This design was run with modified .lib files in place of the original ASAP7 PDK's. Gate delays, capacitances and power were changed (see the excerpt below), so these are not the results of the original ASAP7. The PDK's .lef, .gds and wire RC files are unchanged.

`src/rtl/compare_serial_flags.sv`:
```
// compare_serial_flags: chunk-serial A + ~B + c_in (LSB chunk first) with NZCV flags over valid/ready.
// Optional condition-code evaluation (i_cond / o_cond_true) is enabled by defining CMP_COND_EN.
module compare_serial_flags #(
  parameter int WIDTH = 32,
  parameter int CHUNK = 8
) (
  input  logic             i_clk,
  input  logic             i_rst_n,
  input  logic             i_valid,
  output logic             o_ready,
  input  logic [WIDTH-1:0] i_bit1,
  input  logic [WIDTH-1:0] i_bit2,
  input  logic             i_c_in,
`ifdef CMP_COND_EN
  input  logic [3:0]       i_cond,
  output logic             o_cond_true,
`endif
  output logic             o_valid,
  input  logic             i_ready,
  output logic [WIDTH-1:0] o_diff,
  output logic             o_n,
  output logic             o_z,
  output logic             o_c,
  output logic             o_v
);

  localparam int NUM_CHUNKS = WIDTH / CHUNK;
  localparam int CNT_W      = (NUM_CHUNKS > 1) ? $clog2(NUM_CHUNKS) : 1;

  typedef enum logic [1:0] {IDLE, RUN, DONE} state_t;

  state_t             state, state_next;
  logic [WIDTH-1:0]   a_sh, b_sh;
  logic               carry, zacc;
  logic [CNT_W-1:0]   cnt;
  logic               accept, handshake, last;
  logic [CHUNK-1:0]   a_ch, nb_ch;
  logic [CHUNK:0]     sum;
  logic               fn, fz, fc, fv;

  assign o_ready   = (state == IDLE) | ((state == DONE) & i_ready);
  assign accept    = i_valid & o_ready;
  assign handshake = (state == DONE) & i_ready;
  assign last      = (state == RUN) && (cnt == CNT_W'(NUM_CHUNKS - 1));

  // Operands shift right each RUN cycle so the active chunk always sits in the low bits.
  always_comb begin
    a_ch  = a_sh[CHUNK-1:0];
    nb_ch = ~b_sh[CHUNK-1:0];
    sum   = {1'b0, a_ch} + {1'b0, nb_ch} + {{CHUNK{1'b0}}, carry};
    fn    = sum[CHUNK-1];
    fc    = sum[CHUNK];
    fz    = zacc & (sum[CHUNK-1:0] == '0);
    fv    = (sum[CHUNK-1] ^ a_ch[CHUNK-1] ^ nb_ch[CHUNK-1]) ^ sum[CHUNK];
  end

  always_ff @(posedge i_clk or negedge i_rst_n) begin
    if (!i_rst_n) state <= IDLE;
    else          state <= state_next;
  end

  always_comb begin
    state_next = state;
    case (state)
      IDLE:    if (accept) state_next = RUN;
      RUN:     if (last) state_next = DONE;
      DONE:    if (i_ready) state_next = i_valid ? RUN : IDLE;
      default: state_next = IDLE;
    endcase
  end

  always_ff @(posedge i_clk or negedge i_rst_n) begin
    if (!i_rst_n) begin
      a_sh    <= '0;
      b_sh    <= '0;
      carry   <= 1'b0;
      zacc    <= 1'b0;
      cnt     <= '0;
      o_diff  <= '0;
      o_n     <= 1'b0;
      o_z     <= 1'b0;
      o_c     <= 1'b0;
      o_v     <= 1'b0;
      o_valid <= 1'b0;
    end else begin
      if (accept) begin
        a_sh  <= i_bit1;
        b_sh  <= i_bit2;
        carry <= i_c_in;
        zacc  <= 1'b1;
        cnt   <= '0;
      end else if (state == RUN) begin
        a_sh  <= a_sh >> CHUNK;
        b_sh  <= b_sh >> CHUNK;
        carry <= sum[CHUNK];
        zacc  <= fz;
        cnt   <= cnt + CNT_W'(1);
        for (int i = 0; i < NUM_CHUNKS; i++) begin
          if (cnt == CNT_W'(i)) o_diff[i*CHUNK +: CHUNK] <= sum[CHUNK-1:0];
        end
        if (last) begin
          o_n     <= fn;
          o_z     <= fz;
          o_c     <= fc;
          o_v     <= fv;
          o_valid <= 1'b1;
        end
      end
      if (handshake) o_valid <= 1'b0;
    end
  end

`ifdef CMP_COND_EN
  logic [3:0] cond_q;
  logic       cond_hit;

  // Condition is judged on the final-chunk flags so it lands together with o_valid.
  always_comb begin
    cond_hit = 1'b0;
    case (cond_q)
      4'h0: cond_hit = fz;
      4'h1: cond_hit = ~fz;
      4'h2: cond_hit = fc;
      4'h3: cond_hit = ~fc;
      4'h4: cond_hit = fn;
      4'h5: cond_hit = ~fn;
      4'h6: cond_hit = fv;
      4'h7: cond_hit = ~fv;
      4'h8: cond_hit = fc & ~fz;
      4'h9: cond_hit = ~fc | fz;
      4'hA: cond_hit = (fn == fv);
      4'hB: cond_hit = (fn != fv);
      4'hC: cond_hit = ~fz & (fn == fv);
      4'hD: cond_hit = fz | (fn != fv);
      4'hE: cond_hit = 1'b1;
      default: cond_hit = 1'b0;
    endcase
  end

  always_ff @(posedge i_clk or negedge i_rst_n) begin
    if (!i_rst_n) begin
      cond_q      <= '0;
      o_cond_true <= 1'b0;
    end else begin
      if (accept) cond_q <= i_cond;
      if (last) o_cond_true <= cond_hit;
    end
  end
`endif

endmodule

```
`config.mk`:
```
export PLATFORM = asap7
export DESIGN_NAME = compare_serial_flags
export DESIGN_NICKNAME = d
export VERILOG_FILES = /design/src/rtl/compare_serial_flags.sv
export SDC_FILE = /design/constraint.sdc
export NUM_CORES = 1
export LEC_CHECK = 0
export ABC_AREA = 1
export BUFFER_PORTS_ARGS = -buffer_cell BUFx2_ASAP7_75t_R
export CORE_MARGIN = 1
export CORE_UTILIZATION = 45
export CORNER = WC
export CTS_CLUSTER_SIZE = 16
export DETAILED_ROUTE_END_ITERATION = 8
export PLACE_DENSITY_LB_ADDON = 0.2
export REMOVE_ABC_BUFFERS = 1
export SYNTH_ARGS = -nofsm -noshare
export SYNTH_HDL_FRONTEND = slang
export SYNTH_SLANG_ARGS = --single-unit
export TNS_END_PERCENT = 10
export WC_NLDM_LIB_FILES = /design/modified/asap7sc7p5t_AO_RVT_SS_nldm_211120.lib /design/modified/asap7sc7p5t_INVBUF_RVT_SS_nldm_220122.lib /design/modified/asap7sc7p5t_OA_RVT_SS_nldm_211120.lib /design/modified/asap7sc7p5t_SIMPLE_RVT_SS_nldm_211120.lib /design/modified/asap7sc7p5t_SEQ_RVT_SS_nldm_220123.lib
```
`constraint.sdc`:
```
# times in ps, capacitances in fF
create_clock -name i_clk -period 1190 [get_ports i_clk]
set_input_delay 119 -clock i_clk [delete_from_list [all_inputs] [get_ports i_clk]]
set_output_delay 119 -clock i_clk [all_outputs]
set_load 2 [all_outputs]
```
`asap7_excerpts/config.mk`:
```
# Excerpt of asap7/config.mk
# A value set with ?= is a default, which the design's own settings replace.
export DONT_USE_CELLS          = *x1p*_ASAP7* *xp*_ASAP7*
export DONT_USE_CELLS          += SDF* ICG*
export MIN_ROUTING_LAYER       ?= M2
export MIN_CLK_ROUTING_LAYER   ?= M4
export MAX_ROUTING_LAYER       ?= M7
```
`asap7_excerpts/tech.lef`:
```
# Excerpt of asap7/lef/asap7_tech_1x_201209.lef
LAYER M1
  TYPE ROUTING ;
  DIRECTION VERTICAL ;
  PITCH 0.036 ;
  WIDTH 0.018 ;
END M1
LAYER M2
  TYPE ROUTING ;
  DIRECTION HORIZONTAL ;
  WIDTH 0.018 ;
  PITCH 0.045 0.036 ;
END M2
LAYER M3
  TYPE ROUTING ;
  DIRECTION VERTICAL ;
  PITCH 0.036 ;
  WIDTH 0.018 ;
END M3
LAYER M4
  TYPE ROUTING ;
  DIRECTION HORIZONTAL ;
  PITCH 0.048 ;
  WIDTH 0.024 ;
END M4
LAYER M5
  TYPE ROUTING ;
  DIRECTION VERTICAL ;
  PITCH 0.048 ;
  WIDTH 0.024 ;
END M5
LAYER M6
  TYPE ROUTING ;
  DIRECTION HORIZONTAL ;
  PITCH 0.064 ;
  WIDTH 0.032 ;
END M6
LAYER M7
  TYPE ROUTING ;
  DIRECTION VERTICAL ;
  PITCH 0.064 ;
  WIDTH 0.032 ;
  TYPE ROUTING ;
  DIRECTION VERTICAL ;
END M7
# Excerpt of asap7/lef/asap7sc7p5t_28_R_1x_220121a.lef
SITE asap7sc7p5t
  CLASS CORE ;
  SIZE 0.054 BY 0.270 ;
END asap7sc7p5t
```
`asap7_excerpts/setRC.tcl`:
```
# Excerpt of asap7/setRC.tcl
# Resistance in kohm and capacitance in fF, per um of wire. Final timing uses extracted values instead.
set_layer_rc -layer M2 -resistance 4.62311E-02 -capacitance 1.84542E-01
set_layer_rc -layer M3 -resistance 3.63251E-02 -capacitance 1.53955E-01
set_layer_rc -layer M4 -resistance 2.03083E-02 -capacitance 1.89434E-01
set_layer_rc -layer M5 -resistance 1.93005E-02 -capacitance 1.71593E-01
set_layer_rc -layer M6 -resistance 1.18619E-02 -capacitance 1.76146E-01
set_layer_rc -layer M7 -resistance 1.25311E-02 -capacitance 1.47030E-01
set_wire_rc -signal -resistance 3.23151E-02 -capacitance 1.73323E-01
set_wire_rc -clock -resistance 5.13971E-02 -capacitance 1.44549E-01
```
`asap7_excerpts/modified/cells.lib`:
```
/* modified .lib (not the original values) */
/* Excerpt of the modified library that the flow read. It holds, for a selection of cell families,
   the type with the most instances after synthesis (run 1). Some cells of the worst setup path
   after synthesis (run 1) are included. Delay tables are given for some arcs of that path, cut to
   the rows and columns near its slews and loads. Where several tables fit an arc's edges, the
   slowest sets its delay; tables that set no delay on this path are left out. The other tables are
   samples, cut to their first index points. All files have the units and conditions of the first.
   Other cells, attributes and tables are omitted. */
/* /design/modified/asap7sc7p5t_AO_RVT_SS_nldm_211120.lib (modified) */
library (asap7sc7p5t_AO_RVT_SS_nldm_211120) {
  delay_model : table_lookup;
  capacitive_load_unit (1,ff);
  leakage_power_unit : "1pW";
  time_unit : "1ps";
  voltage_unit : "1V";
  nom_voltage : 0.63;
  lu_table_template (delay_template_7x7_x1) {
    variable_1 : input_net_transition;
    variable_2 : total_output_net_capacitance;
  }
  cell (AO21x1_ASAP7_75t_R) {
    area : 0.08748;
    leakage_power () {
      value : 4228.26;
    }
    pin (Y) {
      direction : output;
      function : "(A1 * A2) + (B)";
      max_capacitance : 46.08;
    }
    pin (A1) {
      direction : input;
      capacitance : 0.617407;
    }
    pin (A2) {
      direction : input;
      capacitance : 0.633902;
    }
    pin (B) {
      direction : input;
      capacitance : 0.634969;
    }
  }
  cell (AOI21x1_ASAP7_75t_R) {
    area : 0.11664;
    pin (Y) {
      direction : output;
      function : "(!A1 * !B) + (!A2 * !B)";
      max_capacitance : 23.04;
      timing () {
        related_pin : "A1";
        timing_sense : negative_unate;
        timing_type : combinational;
        cell_rise (delay_template_7x7_x1) {
          index_1 ("10, 20");
          index_2 ("2.88, 5.76, 11.52");
          values ( \
            "22.6506, 36.6081, 64.357", \
            "24.5358, 38.5755, 66.3665" \
          );
        }
      }
    }
    pin (A1) {
      direction : input;
      capacitance : 1.23534;
    }
    pin (A2) {
      direction : input;
      capacitance : 1.06242;
    }
    pin (B) {
      direction : input;
      capacitance : 1.27962;
    }
  }
}
/* /design/modified/asap7sc7p5t_INVBUF_RVT_SS_nldm_220122.lib (modified) */
library (asap7sc7p5t_INVBUF_RVT_SS_nldm_211120) {
  lu_table_template (delay_template_7x7_x1) {
    variable_1 : input_net_transition;
    variable_2 : total_output_net_capacitance;
  }
  power_lut_template (power_template_7x7_x1) {
    variable_1 : input_transition_time;
    variable_2 : total_output_net_capacitance;
  }
  cell (BUFx2_ASAP7_75t_R) {
    area : 0.0729;
    leakage_power () {
      value : 4016.97;
    }
    pin (Y) {
      direction : output;
      function : "A";
      max_capacitance : 92.16;
      timing () {
        related_pin : "A";
        timing_sense : positive_unate;
        timing_type : combinational;
        cell_rise (delay_template_7x7_x1) {
          index_1 ("5, 10");
          index_2 ("1.44, 2.88");
          values ( \
            "24.8952, 30.2989", \
            "26.8303, 32.2581" \
          );
        }
      }
    }
    pin (A) {
      direction : input;
      capacitance : 0.69897;
    }
  }
  cell (INVx1_ASAP7_75t_R) {
    area : 0.04374;
    leakage_power () {
      value : 1520.39;
    }
    pin (Y) {
      direction : output;
      function : "!A";
      max_capacitance : 46.08;
      timing () {
        related_pin : "A";
        timing_sense : negative_unate;
        timing_type : combinational;
        cell_rise (delay_template_7x7_x1) {
          index_1 ("20, 40, 80, 160");
          index_2 ("0.72, 1.44, 2.88, 5.76, 11.52");
          values ( \
            "16.8831, 22.232, 32.5403, 52.9508, 93.7791", \
            "22.3861, 29.7771, 40.9654, 61.4349, 102.139", \
            "29.6702, 39.9617, 55.4156, 78.2977, 119.129", \
            "38.8613, 53.1257, 74.7192, 106.805, 153.008" \
          );
        }
      }
      internal_power () {
        related_pin : "A";
        rise_power (power_template_7x7_x1) {
          index_1 ("5, 10");
          index_2 ("0.72, 1.44, 2.88");
          values ( \
            "0.108343, 0.110015, 0.111204", \
            "0.105245, 0.107629, 0.109031" \
          );
        }
      }
    }
    pin (A) {
      direction : input;
      capacitance : 0.798697;
    }
  }
}
/* /design/modified/asap7sc7p5t_OA_RVT_SS_nldm_211120.lib (modified) */
library (asap7sc7p5t_OA_RVT_SS_nldm_211120) {
  lu_table_template (delay_template_7x7_x1) {
    variable_1 : input_net_transition;
    variable_2 : total_output_net_capacitance;
  }
  cell (OA21x2_ASAP7_75t_R) {
    area : 0.10206;
    leakage_power () {
      value : 6264.16;
    }
    pin (Y) {
      direction : output;
      function : "(A1 * B) + (A2 * B)";
      max_capacitance : 92.16;
      timing () {
        related_pin : "A1";
        timing_sense : positive_unate;
        timing_type : combinational;
        cell_rise (delay_template_7x7_x1) {
          index_1 ("5, 10, 20");
          index_2 ("1.44, 2.88, 5.76");
          values ( \
            "30.4993, 36.3595, 46.5879", \
            "32.0457, 37.914, 48.1457", \
            "35.5325, 41.3728, 51.6123" \
          );
        }
      }
    }
    pin (A1) {
      direction : input;
      capacitance : 0.646386;
    }
    pin (A2) {
      direction : input;
      capacitance : 0.684084;
    }
    pin (B) {
      direction : input;
      capacitance : 0.669826;
    }
  }
}
/* /design/modified/asap7sc7p5t_SIMPLE_RVT_SS_nldm_211120.lib (modified) */
library (asap7sc7p5t_SIMPLE_RVT_SS_nldm_211120) {
  lu_table_template (delay_template_7x7_x1) {
    variable_1 : input_net_transition;
    variable_2 : total_output_net_capacitance;
  }
  power_lut_template (power_template_7x7_x1) {
    variable_1 : input_transition_time;
    variable_2 : total_output_net_capacitance;
  }
  cell (AND3x1_ASAP7_75t_R) {
    area : 0.08748;
    leakage_power () {
      value : 2397.4;
    }
    pin (Y) {
      direction : output;
      function : "(A * B * C)";
      max_capacitance : 46.08;
      timing () {
        related_pin : "C";
        timing_sense : positive_unate;
        timing_type : combinational;
        cell_rise (delay_template_7x7_x1) {
          index_1 ("20, 40");
          index_2 ("0.72, 1.44, 2.88");
          values ( \
            "31.0905, 35.9627, 44.4639", \
            "34.2241, 39.1152, 47.599" \
          );
        }
      }
    }
    pin (A) {
      direction : input;
      capacitance : 0.680348;
    }
    pin (B) {
      direction : input;
      capacitance : 0.633805;
    }
    pin (C) {
      direction : input;
      capacitance : 0.632825;
    }
  }
  cell (FAx1_ASAP7_75t_R) {
    area : 0.20412;
    leakage_power () {
      value : 5891.84;
    }
    pin (CON) {
      direction : output;
      function : "(!A * !B) + (!A * !CI) + (!B * !CI)";
      max_capacitance : 46.08;
      timing () {
        related_pin : "B";
        timing_sense : negative_unate;
        timing_type : combinational;
        when : "(A * !CI)";
        cell_fall (delay_template_7x7_x1) {
          index_1 ("40, 80");
          index_2 ("2.88, 5.76, 11.52");
          values ( \
            "40.6348, 59.6564, 98.0233", \
            "51.2433, 70.4681, 108.831" \
          );
        }
      }
    }
    pin (SN) {
      direction : output;
      function : "(A * B * !CI) + (A * !B * CI) + (!A * B * CI) + (!A * !B * !CI)";
      max_capacitance : 46.08;
    }
    pin (A) {
      direction : input;
      capacitance : 2.11859;
    }
    pin (B) {
      direction : input;
      capacitance : 2.31811;
    }
    pin (CI) {
      direction : input;
      capacitance : 1.75909;
    }
  }
  cell (NAND2x1_ASAP7_75t_R) {
    area : 0.08748;
    leakage_power () {
      value : 1427.86;
    }
    pin (Y) {
      direction : output;
      function : "(!A) + (!B)";
      max_capacitance : 46.08;
      timing () {
        related_pin : "B";
        timing_sense : negative_unate;
        timing_type : combinational;
        cell_fall (delay_template_7x7_x1) {
          index_1 ("10, 20, 40");
          index_2 ("0.72, 1.44");
          values ( \
            "8.12888, 10.5759", \
            "10.3757, 13.1641", \
            "13.3929, 17.2219" \
          );
        }
      }
    }
    pin (A) {
      direction : input;
      capacitance : 1.33185;
    }
    pin (B) {
      direction : input;
      capacitance : 1.3312;
    }
  }
  cell (NOR2x1_ASAP7_75t_R) {
    area : 0.08748;
    leakage_power () {
      value : 3151.39;
    }
    pin (Y) {
      direction : output;
      function : "(!A * !B)";
      max_capacitance : 46.08;
      timing () {
        related_pin : "B";
        timing_sense : negative_unate;
        timing_type : combinational;
        cell_rise (delay_template_7x7_x1) {
          index_1 ("10, 20, 40");
          index_2 ("0.72, 1.44, 2.88");
          values ( \
            "9.58188, 12.9662, 19.5738", \
            "11.7248, 15.0854, 21.741", \
            "14.5502, 19.0719, 26.2418" \
          );
        }
      }
      internal_power () {
        related_pin : "B";
        rise_power (power_template_7x7_x1) {
          index_1 ("5, 10, 20");
          index_2 ("0.72, 1.44");
          values ( \
            "0.186226, 0.188936", \
            "0.181232, 0.184484", \
            "0.177205, 0.179849" \
          );
        }
      }
    }
    pin (A) {
      direction : input;
      capacitance : 1.06243;
    }
    pin (B) {
      direction : input;
      capacitance : 1.07989;
    }
  }
  cell (OR2x2_ASAP7_75t_R) {
    area : 0.08748;
    leakage_power () {
      value : 2812.29;
    }
    pin (Y) {
      direction : output;
      function : "(A) + (B)";
      max_capacitance : 92.16;
      timing () {
        related_pin : "A";
        timing_sense : positive_unate;
        timing_type : combinational;
        cell_rise (delay_template_7x7_x1) {
          index_1 ("5, 10, 20");
          index_2 ("1.44, 2.88");
          values ( \
            "19.6135, 23.603", \
            "21.0293, 25.0151", \
            "23.712, 27.6875" \
          );
        }
      }
    }
    pin (A) {
      direction : input;
      capacitance : 0.55818;
    }
    pin (B) {
      direction : input;
      capacitance : 0.574449;
    }
  }
  cell (TIEHIx1_ASAP7_75t_R) {
    area : 0.04374;
    leakage_power () {
      value : 1.91848;
    }
    pin (H) {
      direction : output;
      function : "1";
    }
  }
  cell (XNOR2x2_ASAP7_75t_R) {
    area : 0.16038;
    leakage_power () {
      value : 8495.1;
    }
    pin (Y) {
      direction : output;
      function : "(A * B) + (!A * !B)";
      max_capacitance : 92.16;
      timing () {
        related_pin : "A";
        timing_sense : positive_unate;
        timing_type : combinational;
        when : "B";
        cell_rise (delay_template_7x7_x1) {
          index_1 ("5, 10");
          index_2 ("1.44, 2.88, 5.76");
          values ( \
            "39.6379, 46.953, 59.5924", \
            "41.2829, 48.6006, 61.2412" \
          );
        }
      }
    }
    pin (A) {
      direction : input;
      capacitance : 0.902191;
    }
    pin (B) {
      direction : input;
      capacitance : 0.858791;
    }
  }
}
/* /design/modified/asap7sc7p5t_SEQ_RVT_SS_nldm_220123.lib (modified) */
library (asap7sc7p5t_SEQ_RVT_SS_nldm_220123) {
  lu_table_template (delay_template_7x7) {
    variable_1 : input_net_transition;
    variable_2 : total_output_net_capacitance;
  }
  power_lut_template (passive_power_template_7x1) {
    variable_1 : input_transition_time;
  }
  cell (DFFASRHQNx1_ASAP7_75t_R) {
    area : 0.37908;
    leakage_power () {
      value : 5486.01;
    }
    pin (QN) {
      direction : output;
      function : "IQN";
      max_capacitance : 46.08;
      timing () {
        related_pin : "CLK";
        timing_sense : non_unate;
        timing_type : rising_edge;
        cell_fall (delay_template_7x7) {
          index_1 ("5, 10");
          index_2 ("0.72, 1.44, 2.88");
          values ( \
            "73.9177, 82.5225, 95.5825", \
            "75.6032, 84.2275, 97.29" \
          );
        }
      }
    }
    pin (CLK) {
      direction : input;
      capacitance : 0.555497;
      internal_power () {
        when : "(!D * !RESETN * !SETN * !QN)";
        rise_power (passive_power_template_7x1) {
          index_1 ("5, 10, 20");
          values ( \
            "0.157078, 0.155915, 0.154072" \
          );
        }
      }
    }
    pin (D) {
      direction : input;
      capacitance : 0.675598;
    }
    pin (RESETN) {
      direction : input;
      capacitance : 0.901152;
    }
    pin (SETN) {
      direction : input;
      capacitance : 1.3138;
    }
    ff (IQN,IQNN) {
      clear : "!SETN";
      clocked_on : "CLK";
      next_state : "!D";
      preset : "!RESETN";
    }
  }
}
```
(results with the modified .lib)
# == Word level (Yosys, flattened, before mapping) ==
# Cells that the tools add are included.
# totals
regBits,107
in_bits,69
word_cells,69
# classes
n_addsub,3
eq_ne,9
muxes,19
bitwise,9
n_reduce_logical,14
# ops
operator,n
$mux W32,4
$reduce_and A3 Y1,7
$mux W2,5
$add A8 B8 Y9,1
$add A9 B1 Y9,1
$mux W1,9
$logic_not A8 Y1,1
$not A8 Y8,1
$eq A2 B2 Y1 const B,3
$ne A2 B2 Y1 const B,3
$pmux W2 S3,1
$reduce_bool A2 Y1,3
$eq A2 B1 Y1 const B,2
$logic_not A2 Y1,2
$and A1 B1 Y1,3
$xor A1 B1 Y1,3
$add A2 B1 Y2 const B,1
$ne A2 B1 Y1 const B,1
$logic_and A1 B1 Y1,1
$not A1 Y1,1
$or A1 B1 Y1,1

# == Logic depth before layout (Yosys ltp) ==
# Gate-level depths: netlist (run 1).
# logic_depth
word_depth,7
mapped_depth,17

# == Least setup slack after synthesis (run 1) ==
# OpenSTA, ideal clock, no wires.
# synth_path
kind,register -> register
from,reg b_sh[0]
to,reg o_z
setup_ps,31.7
t_arrival_ps,565.9
required_ps,1158.3
path_slack_ps,592.4
path_stages_with_launch,18
path_buffers,0
cell_sequence,DFFASRHQNx1 > INVx1 > FAx1 > NAND2x1 > NAND2x1 > AOI21x1 > NOR3x1 > INVx1 > AO21x2 > FAx1 > INVx1 > AND3x1 > NAND2x1 > AOI21x1 > NAND2x1 > NOR2x1 > AOI21x1 > NOR2x1
# synth_between
elab_chain_cells,5
# synth_lines
item,line_no,rtl
from (decl),33,"logic [WIDTH-1:0] a_sh, b_sh;"
from (signal assigned),88,b_sh <= i_bit2;
from (signal assigned),94,b_sh <= b_sh >> CHUNK;
$not A8 Y8,49,nb_ch = ~b_sh[CHUNK-1:0];
$add A8 B8 Y9,50,"sum = {1'b0, a_ch} + {1'b0, nb_ch} + {{CHUNK{1'b0}}, carry};"
$add A9 B1 Y9,50,
named net sum[7],38,logic [CHUNK:0] sum;
$logic_not A8 Y1,53,fz = zacc & (sum[CHUNK-1:0] == '0);
$and A1 B1 Y1,53,
to (signal assigned),103,o_z <= fz;
to (decl),22,"output logic o_z,"
# The timed path passes the listed nets, and every way through them passes these cells.
# A chain may end at the register's enable or synchronous reset.

# == Final worst setup path (run 1) ==
# layout_path
from,reg state[1]
to,out o_ready
# layout_between
elab_chain_cells,3
word_cells_on_any_way,4
classes_between,1 x eq/ne; 2 x bitwise; 1 x reduce/logical
# layout_lines
item,line_no,rtl
from (decl),32,"state_t state, state_next;"
from (signal assigned),59,else state <= state_next;
$eq A2 B2 Y1,41,assign o_ready = (state == IDLE) | ((state == DONE) & i_ready);
$and A1 B1 Y1,41,
$or A1 B1 Y1 *,41,
to (decl),10,"output logic o_ready,"
# Every way passes the cells marked *; elsewhere a longest branch is shown, timed or not.

# == The excerpt's cells in the synthesized netlist (run 1) ==
# synth_cells_by_type
cell_type,n,area_um2
INVx1,118,5.161
DFFASRHQNx1,106,40.182
NOR2x1,53,4.636
AO21x1,44,3.849
AND3x1,40,3.499
BUFx2,18,1.312
AOI21x1,17,1.983
NAND2x1,16,1.400
OA21x2,7,0.714
FAx1,3,0.612
OR2x2,2,0.175
XNOR2x2,1,0.160
TIEHIx1,1,0.044
types not in the excerpt (17),107,13.982
total,533,77.711

# == Slew, load and delay along the worst setup path after synthesis (run 1) ==
# OpenSTA, ideal clock, no wires.
# synth_path_start
kind,register -> register
launch_clock_arrival_ps,0.0
# synth_path_arcs
cell_type,pins,edge_in_out,input_transition_ps,fanout,load_cap_fF,arc_delay_ps
DFFASRHQNx1,CLK to QN,rise to fall,0.0,1,0.80,73.2
INVx1,A to Y,fall to rise,33.2,2,2.90,38.2
FAx1,B to CON,rise to fall,53.3,3,3.21,46.3
NAND2x1,B to Y,fall to rise,62.0,1,1.33,25.6
NAND2x1,B to Y,rise to fall,30.6,1,1.24,14.4
AOI21x1,A1 to Y,fall to rise,19.0,3,3.30,26.4
NOR3x1,A to Y,rise to fall,44.5,2,2.19,23.6
INVx1,A to Y,fall to rise,29.5,2,1.68,27.6
AO21x2,A1 to Y,rise to rise,35.1,3,3.42,33.8
FAx1,CI to SN,rise to fall,24.6,5,3.23,105.1
INVx1,A to Y,fall to rise,81.7,1,0.63,28.6
AND3x1,C to Y,rise to rise,35.1,1,1.33,37.6
NAND2x1,A to Y,rise to fall,23.8,1,1.28,13.8
AOI21x1,B to Y,fall to rise,15.6,1,1.33,16.9
NAND2x1,B to Y,rise to fall,23.3,1,1.08,12.3
NOR2x1,B to Y,fall to rise,13.6,2,2.12,16.9
AOI21x1,A2 to Y,rise to fall,27.4,1,1.08,13.6
NOR2x1,B to Y,fall to rise,24.0,1,0.68,12.1
# synth_capture
t_arrival_ps,565.9
required_ps,1158.3
path_slack_ps,592.4

(results with the modified .lib)
==> results of run 1 <==
-- layer usage --
metal / GRT usage [%] / vias to the layer above / wire length, um
M7: 0 / - / 0
M3: 15.9 / 345 / 730
M6: 0 / 0 / 0
M4: 3.40 / 51 / 182
M2: 19.0 / 3031 / 565
M5: 2.43 / 0 / 51
M1: - / 2023 / -
-- cells by family (layout without fill, tap and decap cells) --
| logic type | count (synthesis) | after routing | share of synthesized area (%) |
|---|---|---|---|
| buf+inv | 158 | 247 | 11.7 |
| compound gates | 135 | 135 | 20.2 |
| simple gates | 128 | 128 | 15.2 |
| flops | 106 | 106 | 51.7 |
| fa+ha+maj | 4 | 4 | 0.957 |
| other cells | 1 | 106 | 0.0563 |
| xor+xnor | 1 | 1 | 0.206 |
-- path summary, 6_finish.rpt --
path / startpoint / endpoint / cells after the start / slack (ps)
max: state[1]$_DFFE_PN0P_ / o_ready / 5 / 430
min: i_rst_n / o_diff[11]$_DFFE_PN0P_ / 1 / 29
max reg2reg: b_sh[0]$_DFFE_PN0P_ / o_z$_DFFE_PN0P_ / 17 / 553
min reg2reg: o_c$_DFFE_PN0P_ / o_c$_DFFE_PN0P_ / 1 / 82
max in group asynchronous: i_rst_n / a_sh[20]$_DFFE_PN0P_ / 2 / 936
min in group i_clk: i_bit2[28] / b_sh[28]$_DFFE_PN0P_ / 2 / 30
-- synthesized netlist by cell type, drive strengths merged (6+ instances only) --
cell / count / area, um2
AND2: 6 / 0.583
AND3: 41 / 3.60
AO21: 45 / 3.95
AO221: 35 / 5.39
AO32: 30 / 3.50
AOI21: 17 / 1.98
BUF: 35 / 3.67
DFFASRHQN: 106 / 40.2
INV: 123 / 5.45
NAND2: 16 / 1.40
NOR2: 57 / 5.22
OA21: 7 / 0.714
-- state kept, by name, indices dropped and copies added (netlist names) --
register and count:
a_sh 32, b_sh 32, o_diff 32, cnt 2, state 2, carry 1
o_c 1, o_v 1, o_valid 1, o_z 1, zacc 1
-- through the flow --
stage / area [um2] / hold slack, ps / power, W / cells / utilization, %
floorplan: 78.6 / 79.7 / 0.000330 / 603 / -
global placement: 89.5 / 83.3 / 0.000374 / 808 / 52.8
detailed placement: 89.5 / 84.2 / 0.000377 / 808 / 52.8
CTS: 91.5 / 28.1 / 0.000427 / 823 / 54.0
global route: 91.5 / 21.6 / 0.000445 / 823 / 54.0
finish: 91.5 / 29.0 / 0.000425 / 823 / 54.0
-- report_power, final --
group          switching (W)  internal [W]
Sequential         0.0000253     0.0000971
Combinational       0.000160     0.0000912
Clock              0.0000309     0.0000191
Total               0.000216      0.000207
-- layout make-up --
| type | count | area (um2) | area share [%] |
|---|---|---|---|
| sequential | 106 | 40.2 | 43.9 |
| multi-input combinational | 268 | 28.4 | 31.0 |
| timing repair buffer | 109 | 8.05 | 8.79 |
| inverter | 123 | 5.47 | 5.97 |
| tie | 106 | 4.64 | 5.07 |
| tap | 96 | 2.80 | 3.06 |
| clock buffer | 15 | 2.03 | 2.21 |
-- worst max-delay path, cell delays in order, from the launching register on --
cell and delay [ps]:
DFFASRHQNx1 167, INVx2 50, AO21x1 41, INVx3 50, BUFx2 134, BUFx2 72
==> key figures, run 1 <==
Outcome
  – Run status: finished clean

Cells and area
  – Commonest non-fill, non-tap cell in the layout: INVx1
  – Diode count: 0
  – Layout area overhead: 17.8%
  – Most frequent cells in the layout: INVx1 (118), BUFx2 (108), DFFASRHQNx1 (106), TIEHIx1 (106), NOR2x1 (53)
  – Layout filler cell count: 912
  – Nets@finish: 795
  – Share of cells above drive strength 1: 23.7%

Die
  – Die width: 15.1 um
  – I/O pin cnt: 107
  – Die Ht: 15.1 um
  – Row cnt: 48
  – Core box area: 169 um2
  – Starting density of the core: 45.9%
  – Die area: 229 um2

STA
  – Final setup margin: 430 ps
  – Setup Skew: 10.2 ps
  – Setup violators final: 0
  – Slew @ Worst Pin: 266 ps
  – RSZ-0062 raised after global routing: no
  – TNS Setup: 0 ps
  – Final Hold Vio Count: 0
  – Maximum clock frequency: 1320 MHz
  – Slew HR: 17.0%
  – Max Slew Vio Count: 0
  – Min cycle time layout: 760 ps
  – Final period utilization: 63.9%

Clock tree
  – Worst skew pair latency: 109 ps
  – Number of CTS-inserted buffers: 9
  – CTS Hold Bufs: 0
  – Clock sink total: 106
  – Clock slew at reported path FFs: 52 ps
  – H-Tree Depth: 3
  – Resize count post-CTS: 0
  – Root buf cell: BUFx4
  – Clock buffer depth: 2
  – Postcts setup bufs: 0
  – CTS tree: built

Synth
  – Seq/Total Area, Yosys: 51.7%
  – Mapped Area: 77.7 um2
  – Gate Count Post-Synth: 533
  – Synth warn: 1
  – Synth async-reset ratio: 100%
  – Mean Syn Cell Area: 0.146 um2
  – Yosys cell types: 30
  – Register bit count reported by yosys: 106
  – Top FF cell, synth: DFFASRHQNx1

Place
  – Gpl congestion: 0.554
  – Port buffer count: 106
  – Pre-CTS setup slack: 557 ps
  – DP HPWL: 1080 um

Pwr
  – PD cells: 4640 nW/um2
  – VDD IR max: 1360 uV
  – Leakage: 1450 nW

Worst setup path
  – Data arrival, critical path: 641 ps
  – Crit path capture type: primary output
  – Worst-path fanout max: 35
  – CP required: 1071 ps
  – Crit start category: register
  – Crit Path Class: register to primary output

Routing
  – Pre-antenna DRT Iters: 4
  – DR WL/cell: 1.86 um
  – Final wirelength: 1530 um
  – Via count: 5,450
  – Initial drt markers: 244
  – Post-route ant nets: 0
  – Post-route DRC: 0
  – Vias per cell: 6.62

GRT
  – Largest net degree at the start of global routing: 75
  – First-pass GRT wire length: 2440 um
  – Tot GR Track Use: 8.28%
  – Vias in the first global route: 5,107
  – GRT overflow: 0

Run
  – Max_cap viols: 0

Min path
  – Worst Hold Class: input pin to async pin
(Power assumes the default switching activity.)
==> run 2: changes to the inputs <==
- clock period: 1190 -> 686 ps (I/O delays scaled with it)
(results with the modified .lib)
==> run 2 against run 1 <==
Compared with the run above: count of clock-buffer cells in the layout unchanged; sequential share of layout area fell by 2.5 points; global-route usage is 0.093 points higher; hold slack got worse by 26 ps; clock skew rose by 1.0 ps; flip-flop and latch count did not move; first-iteration DRC count up 10%; highest routed layer unchanged; routed wire length grew 2.8%; non-clock buffer count increased by 75; setup slack got worse by 390 ps; register-to-register slack got worse by 510 ps; via count up 4.8%.
==> key figures, run 2 (synthesis results as in run 1) <==
STA
  – Final period utilization: 94.4%
  – Final Hold Vio Count: 0 (unchanged)
  – Setup violators final: 0 (unchanged)
  – Final setup margin: 38.2 ps (-392 ps)
  – Maximum clock frequency: 1540 MHz
  – Min cycle time layout: 648 ps
  – RSZ-0062 raised after global routing: no
  – Slew @ Worst Pin: 257 ps (-9.06 ps)
  – Slew HR: 19.8% (+2.8 points)
  – TNS Setup: 0 ps (unchanged)
  – Setup Skew: 11.2 ps (+1.04 ps)
  – Max Slew Vio Count: 0 (unchanged)

Cells and area
  – Multi-input logic area: 28.4 um2 (unchanged)
  – Commonest non-fill, non-tap cell in the layout: BUFx2
  – Post-route cell area: 97.1 um2 (+6.1%)
  – Final std cells w/o fill: 899 (+9.2%)
  – Share of cells above drive strength 1: 30.9% (+7.2 points)
  – Layout area overhead: 24.9%
  – Layout filler cell count: 910 (-0.22%)
  – Diode count: 0 (unchanged)
  – Most frequent cells in the layout: BUFx2 (181), INVx1 (118), DFFASRHQNx1 (106), TIEHIx1 (106), NOR2x1 (53)
  – Storage element area: 40.2 um2 (unchanged)
  – Nets@finish: 870 (+9.4%)
  – Top flop regs: a_sh: 32 flops, b_sh: 32 flops, o_diff: 32 flops

Clock tree
  – Clock slew at reported path FFs: 53 ps (about the same)
  – H-Tree Depth: 3 (unchanged)
  – Root buf cell: BUFx4
  – Postcts setup bufs: 0 (unchanged)
  – Resize count post-CTS: 0 (unchanged)
  – CTS tree: built
  – Number of CTS-inserted buffers: 9 (unchanged)
  – CTS Hold Bufs: 56 (+56)
  – Worst skew pair latency: 110 ps (about the same)
  – Clock buffer depth: 2 (unchanged)
  – Clock sink total: 106 (unchanged)

Pwr
  – Power, Total: 0.000746 W (+76%)
  – VDD IR max: 2440 uV (+79%)
  – PD cells: 7680 nW/um2 (+66%)
  – Leakage: 1600 nW (+11%)

Worst setup path
  – Slowest-stage cell, CP: FAx1
  – CP delay by family, top: simple AND/OR/NAND/NOR gates
  – Data arrival, critical path: 732 ps (+91 ps)
  – Crit Path Class: register to register
  – Number of buffers and inverters on the critical path: 3 (-1)
  – CP most frequent cell: NAND2x1
  – Worst-path fanout max: 5 (-86%)
  – Crit start category: register
  – Crit path cell chain: INVx1 -> FAx1 -> NAND2x1 -> NAND2x1 -> AOI21x1 -> NOR3x1 -> INVx1 -> AO21x2 -> FAx1 -> INVx1 -> AND3x1 -> NAND2x1 -> AOI21x1 -> NAND2x1 -> NOR2x1 -> AOI21x1 -> NOR2x1
  – CP required: 770 ps (-301 ps)
  – CP max stage delay: 116 ps (-51 ps)
  – Crit path capture type: register

Place
  – Pre-CTS setup slack: 44.5 ps (-512 ps)
  – Placed cells: 809 (+0.12%)
  – Gpl congestion: 0.542 (-2.1%)
  – Port buffer count: 106 (unchanged)
  – DP HPWL: 1080 um (unchanged)
  – Placed inst area: 89.6 um2 (+0.13%)

Routing
  – DR WL/cell: 1.75 um (-5.9%)
  – Via count: 5,712 (+4.8%)
  – Pre-antenna DRT Iters: 4 (unchanged)
  – M2 wire length: 578 um (+2.3%)
  – Initial drt markers: 269 (+10%)
  – Vias per cell: 6.35 (-4.1%)
  – Final wirelength: 1570 um (+2.8%)
  – Routed wl M3: 784 um (+7.4%)
  – Post-route DRC: 0 (unchanged)
  – DR WL M4: 170 um (-6.6%)
  – Post-route ant nets: 0 (unchanged)

GRT
  – First-pass GRT wire length: 2490 um (+1.8%)
  – Vias in the first global route: 5,482 (+7.3%)
  – Tot GR Track Use: 8.37% (+0.093 points)
  – Largest net degree at the start of global routing: 68 (-9.3%)
  – GRT overflow: 0 (unchanged)

Die
  – Die width: 15.1 um (unchanged)
  – Row cnt: 48 (unchanged)
  – Die area: 229 um2 (unchanged)
  – I/O pin cnt: 107 (unchanged)
  – Die Ht: 15.1 um (unchanged)
  – Starting density of the core: 45.9% (unchanged)
  – Core box area: 169 um2 (unchanged)

Outcome
  – Run status: finished clean

Min path
  – Worst Hold Class: input pin to async pin

Run
  – Max_cap viols: 0 (unchanged)
==> run 2: metrics by stage <==
step	hold WS (ps)	utilization [%]
2_1_floorplan	42.6	-
3_3_place_gp	86.2	52.9
3_5_place_dp	86.1	52.9
4_1_cts	0.285	56.5
5_1_grt	0.0540	57.3
6_report	3.20	57.3
==> run 2: final cells by class <==
class	instances	area share, %
sequential	106	41.4
multi-input combinational	268	29.2
timing repair buffer	184	14.0
inverter	123	5.63
tie	106	4.78
tap	96	2.88
clock buffer	15	2.01
clock inverter	1	0.120
==> run 2: report_power, final <==
| group | internal [W] | switching, W | total, W |
|---|---|---|---|
| Combinational | 0.000162 | 0.000283 | 0.000446 |
| Sequential | 0.000168 | 0.0000415 | 0.000210 |
| Clock | 0.0000328 | 0.0000564 | 0.0000893 |
==> run 2: metal layers <==
metal	vias up	share of wire (%)	GRT usage (%)
M7	-	0	0
M4	52	11	2.72
M5	0	2.5	2.63
M6	0	0	0
M3	343	50	17.0
M2	3143	37	18.6
M1	2174	-	-
==> run 2: path summary, 6_finish.rpt <==
check,start,end,slack [ps],depth (start not counted)
min in group i_clk,i_bit2[27],b_sh[27]$_DFFE_PN0P_,7,3
setup / recovery,b_sh[0]$_DFFE_PN0P_,o_z$_DFFE_PN0P_,38,17
max in group asynchronous,i_rst_n,a_sh[14]$_DFFE_PN0P_,485,3
hold / removal,i_rst_n,o_diff[3]$_DFFE_PN0P_,3,2
hold reg to reg,o_c$_DFFE_PN0P_,o_c$_DFFE_PN0P_,84,1
setup reg to reg,b_sh[0]$_DFFE_PN0P_,o_z$_DFFE_PN0P_,38,17
==> run 2: worst register-to-register path, stage by stage (launching register included) <==
cell	delay (ps)
DFFASRHQNx1	90
INVx1	39
FAx1	48
NAND2x1	27
NAND2x1	16
AOI21x1	28
NOR3x1	25
INVx1	30
AO21x2	36
FAx1	117
INVx1	35
AND3x1	40
NAND2x1	15
AOI21x1	18
NAND2x1	13
NOR2x1	18
AOI21x1	15
NOR2x1	13
==> run 3: changes to the inputs <==
- BUFFER_PORTS_ARGS: -buffer_cell BUFx2_ASAP7_75t_R -> -buffer_cell BUFx3_ASAP7_75t_R
(results with the modified .lib)
==> run 3 against run 2 <==
Compared with the run above: cell area is 2.9% higher; clock power increased by 18%; count of clock-buffer cells in the layout unchanged; largest power group unchanged; highest routed layer unchanged.
==> key figures, run 3 (synthesis results as in run 1) <==
Routing
  – Pre-antenna DRT Iters: 4 (unchanged)
  – Final wirelength: 1580 um (+0.51%)
  – Via count: 5,749 (+0.65%)
  – Post-route DRC: 0 (unchanged)
  – Vias per cell: 6.32 (-0.46%)
  – Post-route ant nets: 0 (unchanged)
  – DR WL/cell: 1.74 um (-0.60%)
  – Initial drt markers: 234 (-13%)

Worst setup path
  – CP delay by family, top: adder cells
  – Slowest-stage cell, CP: FAx1
  – Crit path cell chain: INVx1 -> FAx1 -> NAND2x1 -> NAND2x1 -> AOI21x1 -> NOR3x1 -> INVx1 -> AO21x2 -> FAx1 -> INVx1 -> AND3x1 -> NAND2x1 -> AOI21x1 -> NAND2x1 -> NOR2x1 -> AOI21x1 -> NOR2x1
  – Critical Path Sink: o_z$_DFFE_PN0P_
  – Worst flop-to-flop path endpoint: o_z$_DFFE_PN0P_
  – FF-to-FF Start: b_sh[0]$_DFFE_PN0P_
  – Reg2Reg Setup Slack: 37 ps (-2 ps)
  – Crit path capture type: register
  – Data arrival, critical path: 732 ps (about the same)
  – FF-to-FF path depth: 17 (unchanged)
  – Worst-path fanout max: 5 (unchanged)
  – CP most frequent cell: NAND2x1
  – CP max stage delay: 117 ps (about the same)
  – Number of buffers and inverters on the critical path: 3 (unchanged)
  – Crit Path Class: register to register
  – Crit start category: register
  – CP required: 769 ps (about the same)
  – WP depth: 17 (unchanged)
  – Crit path from: b_sh[0]$_DFFE_PN0P_

STA
  – RSZ-0062 raised after global routing: no
  – Slew HR: 21.7% (+1.8 points)
  – Final Hold Vio Count: 0 (unchanged)
  – Slew @ Worst Pin: 251 ps (-5.87 ps)
  – Final period utilization: 94.7% (+0.25 points)
  – Setup violators final: 0 (unchanged)
  – Maximum clock frequency: 1540 MHz (-0.26%)
  – Min cycle time layout: 649 ps (+1.69 ps)
  – TNS Setup: 0 ps (unchanged)
  – Setup Skew: 10.2 ps (-1.03 ps)
  – Max Slew Vio Count: 0 (unchanged)

Die
  – Die width: 15.1 um (unchanged)
  – I/O pin cnt: 107 (unchanged)
  – Die Ht: 15.1 um (unchanged)
  – Starting density of the core: 45.9% (unchanged)
  – Row cnt: 48 (unchanged)
  – Die area: 229 um2 (unchanged)
  – Core box area: 169 um2 (unchanged)

Cells and area
  – Most frequent cells in the layout: INVx1 (118), DFFASRHQNx1 (106), TIEHIx1 (106)
  – Diode count: 0 (unchanged)
  – Layout filler cell count: 886 (-2.6%)
  – Commonest non-fill, non-tap cell in the layout: INVx1
  – Layout area overhead: 28.6%
  – Post-route cell area: 99.9 um2 (+2.9%)
  – Share of cells above drive strength 1: 31.7% (+0.85 points)
  – Top flop regs: a_sh: 32 flops, b_sh: 32 flops, o_diff: 32 flops
  – Nets@finish: 880 (+1.1%)

Clock tree
  – Clock slew at reported path FFs: 56 ps (+3 ps)
  – Postcts setup bufs: 0 (unchanged)
  – Root buf cell: BUFx4
  – Number of CTS-inserted buffers: 9 (unchanged)
  – CTS tree: built
  – Clock sink total: 106 (unchanged)
  – Clock buffer depth: 2 (unchanged)
  – H-Tree Depth: 3 (unchanged)
  – Worst skew pair latency: 110 ps (about the same)

Place
  – Port buffer count: 106 (unchanged)
  – DP HPWL: 1080 um (+0.66%)
  – Placed inst area: 91.1 um2 (+1.7%)
  – Gpl congestion: 0.538 (-0.85%)

Pwr
  – PD cells: 7700 nW/um2 (+0.16%)
  – Leakage: 1760 nW (+10%)
  – VDD IR max: 2640 uV (+7.9%)

GRT
  – First-pass GRT wire length: 2550 um (+2.3%)
  – Largest net degree at the start of global routing: 71 (+4.4%)
  – Tot GR Track Use: 8.53% (+0.16 points)
  – Vias in the first global route: 5,553 (+1.3%)
  – GRT overflow: 0 (unchanged)

Outcome
  – Run status: finished clean

Min path
  – Worst Hold Class: input pin to register

Run
  – Max_cap viols: 0 (unchanged)
## run 3: metrics by stage
step	hold WS (ps)	power, W	setup WS, ps	util [%]	std cells
3_3_place_gp	86.1	0.000658	51.3	53.8	809
3_5_place_dp	85.7	0.000664	43.2	53.8	809
6_report	6.49	0.000769	36.5	59.0	909
2_1_floorplan	42.6	0.000571	88.0	-	603
4_1_cts	0.0824	0.000772	34.3	58.4	896
5_1_grt	0.444	0.000803	9.89	59.0	909
## run 3: how the worst min path moves through the flow
| stage | startpoint | endpoint | cells after the start |
|---|---|---|---|
| after floorplan | i_rst_n | a_sh[0]$_DFFE_PN0P_ | 0 |
| after global placement | o_c$_DFFE_PN0P_ | o_c$_DFFE_PN0P_ | 1 |
| after detailed placement | o_c$_DFFE_PN0P_ | o_c$_DFFE_PN0P_ | 1 |
| after CTS | i_bit2[25] | b_sh[25]$_DFFE_PN0P_ | 3 |
| after global routing | i_bit1[23] | a_sh[23]$_DFFE_PN0P_ | 3 |
| final | i_bit1[19] | a_sh[19]$_DFFE_PN0P_ | 3 |
## run 3: repair_timing
action | CTS | global route
endpoints found under the hold margin | 134 | 13
gates resized for setup | 0 | 0
hold buffers | 71 | 13
## run 3: cell type report
cell class,count,area (um2),share of cell area (%)
tap,96,2.80,2.80
sequential,106,40.2,40.2
multi-input combinational,268,28.4,28.4
inverter,123,5.47,5.47
tie,106,4.64,4.64
clock buffer,15,2.58,2.58
clock inverter,1,0.102,0.102
timing repair buffer,194,15.8,15.8
## run 3: routing by layer
metal / vias to the layer above / wire [um] / global-route usage, %
M2: 3142 / 582 / 18.7
M3: 364 / 794 / 17.8
M7: - / 0 / 0
M5: 0 / 44 / 2.45
M4: 49 / 160 / 2.65
M6: 0 / 0 / 0
M1: 2194 / - / -
## run 3: tightest hold or removal path: stages
cell,delay (ps)
BUFx2,24
BUFx3,26
AO221x1,29
## run 3: power breakdown
| part | total [W] | internal (W) | switching [W] |
|---|---|---|---|
| clock network | 0.000105 | 0.0000463 | 0.0000582 |
| logic | 0.000454 | 0.000170 | 0.000283 |
| registers | 0.000211 | 0.000168 | 0.0000418 |
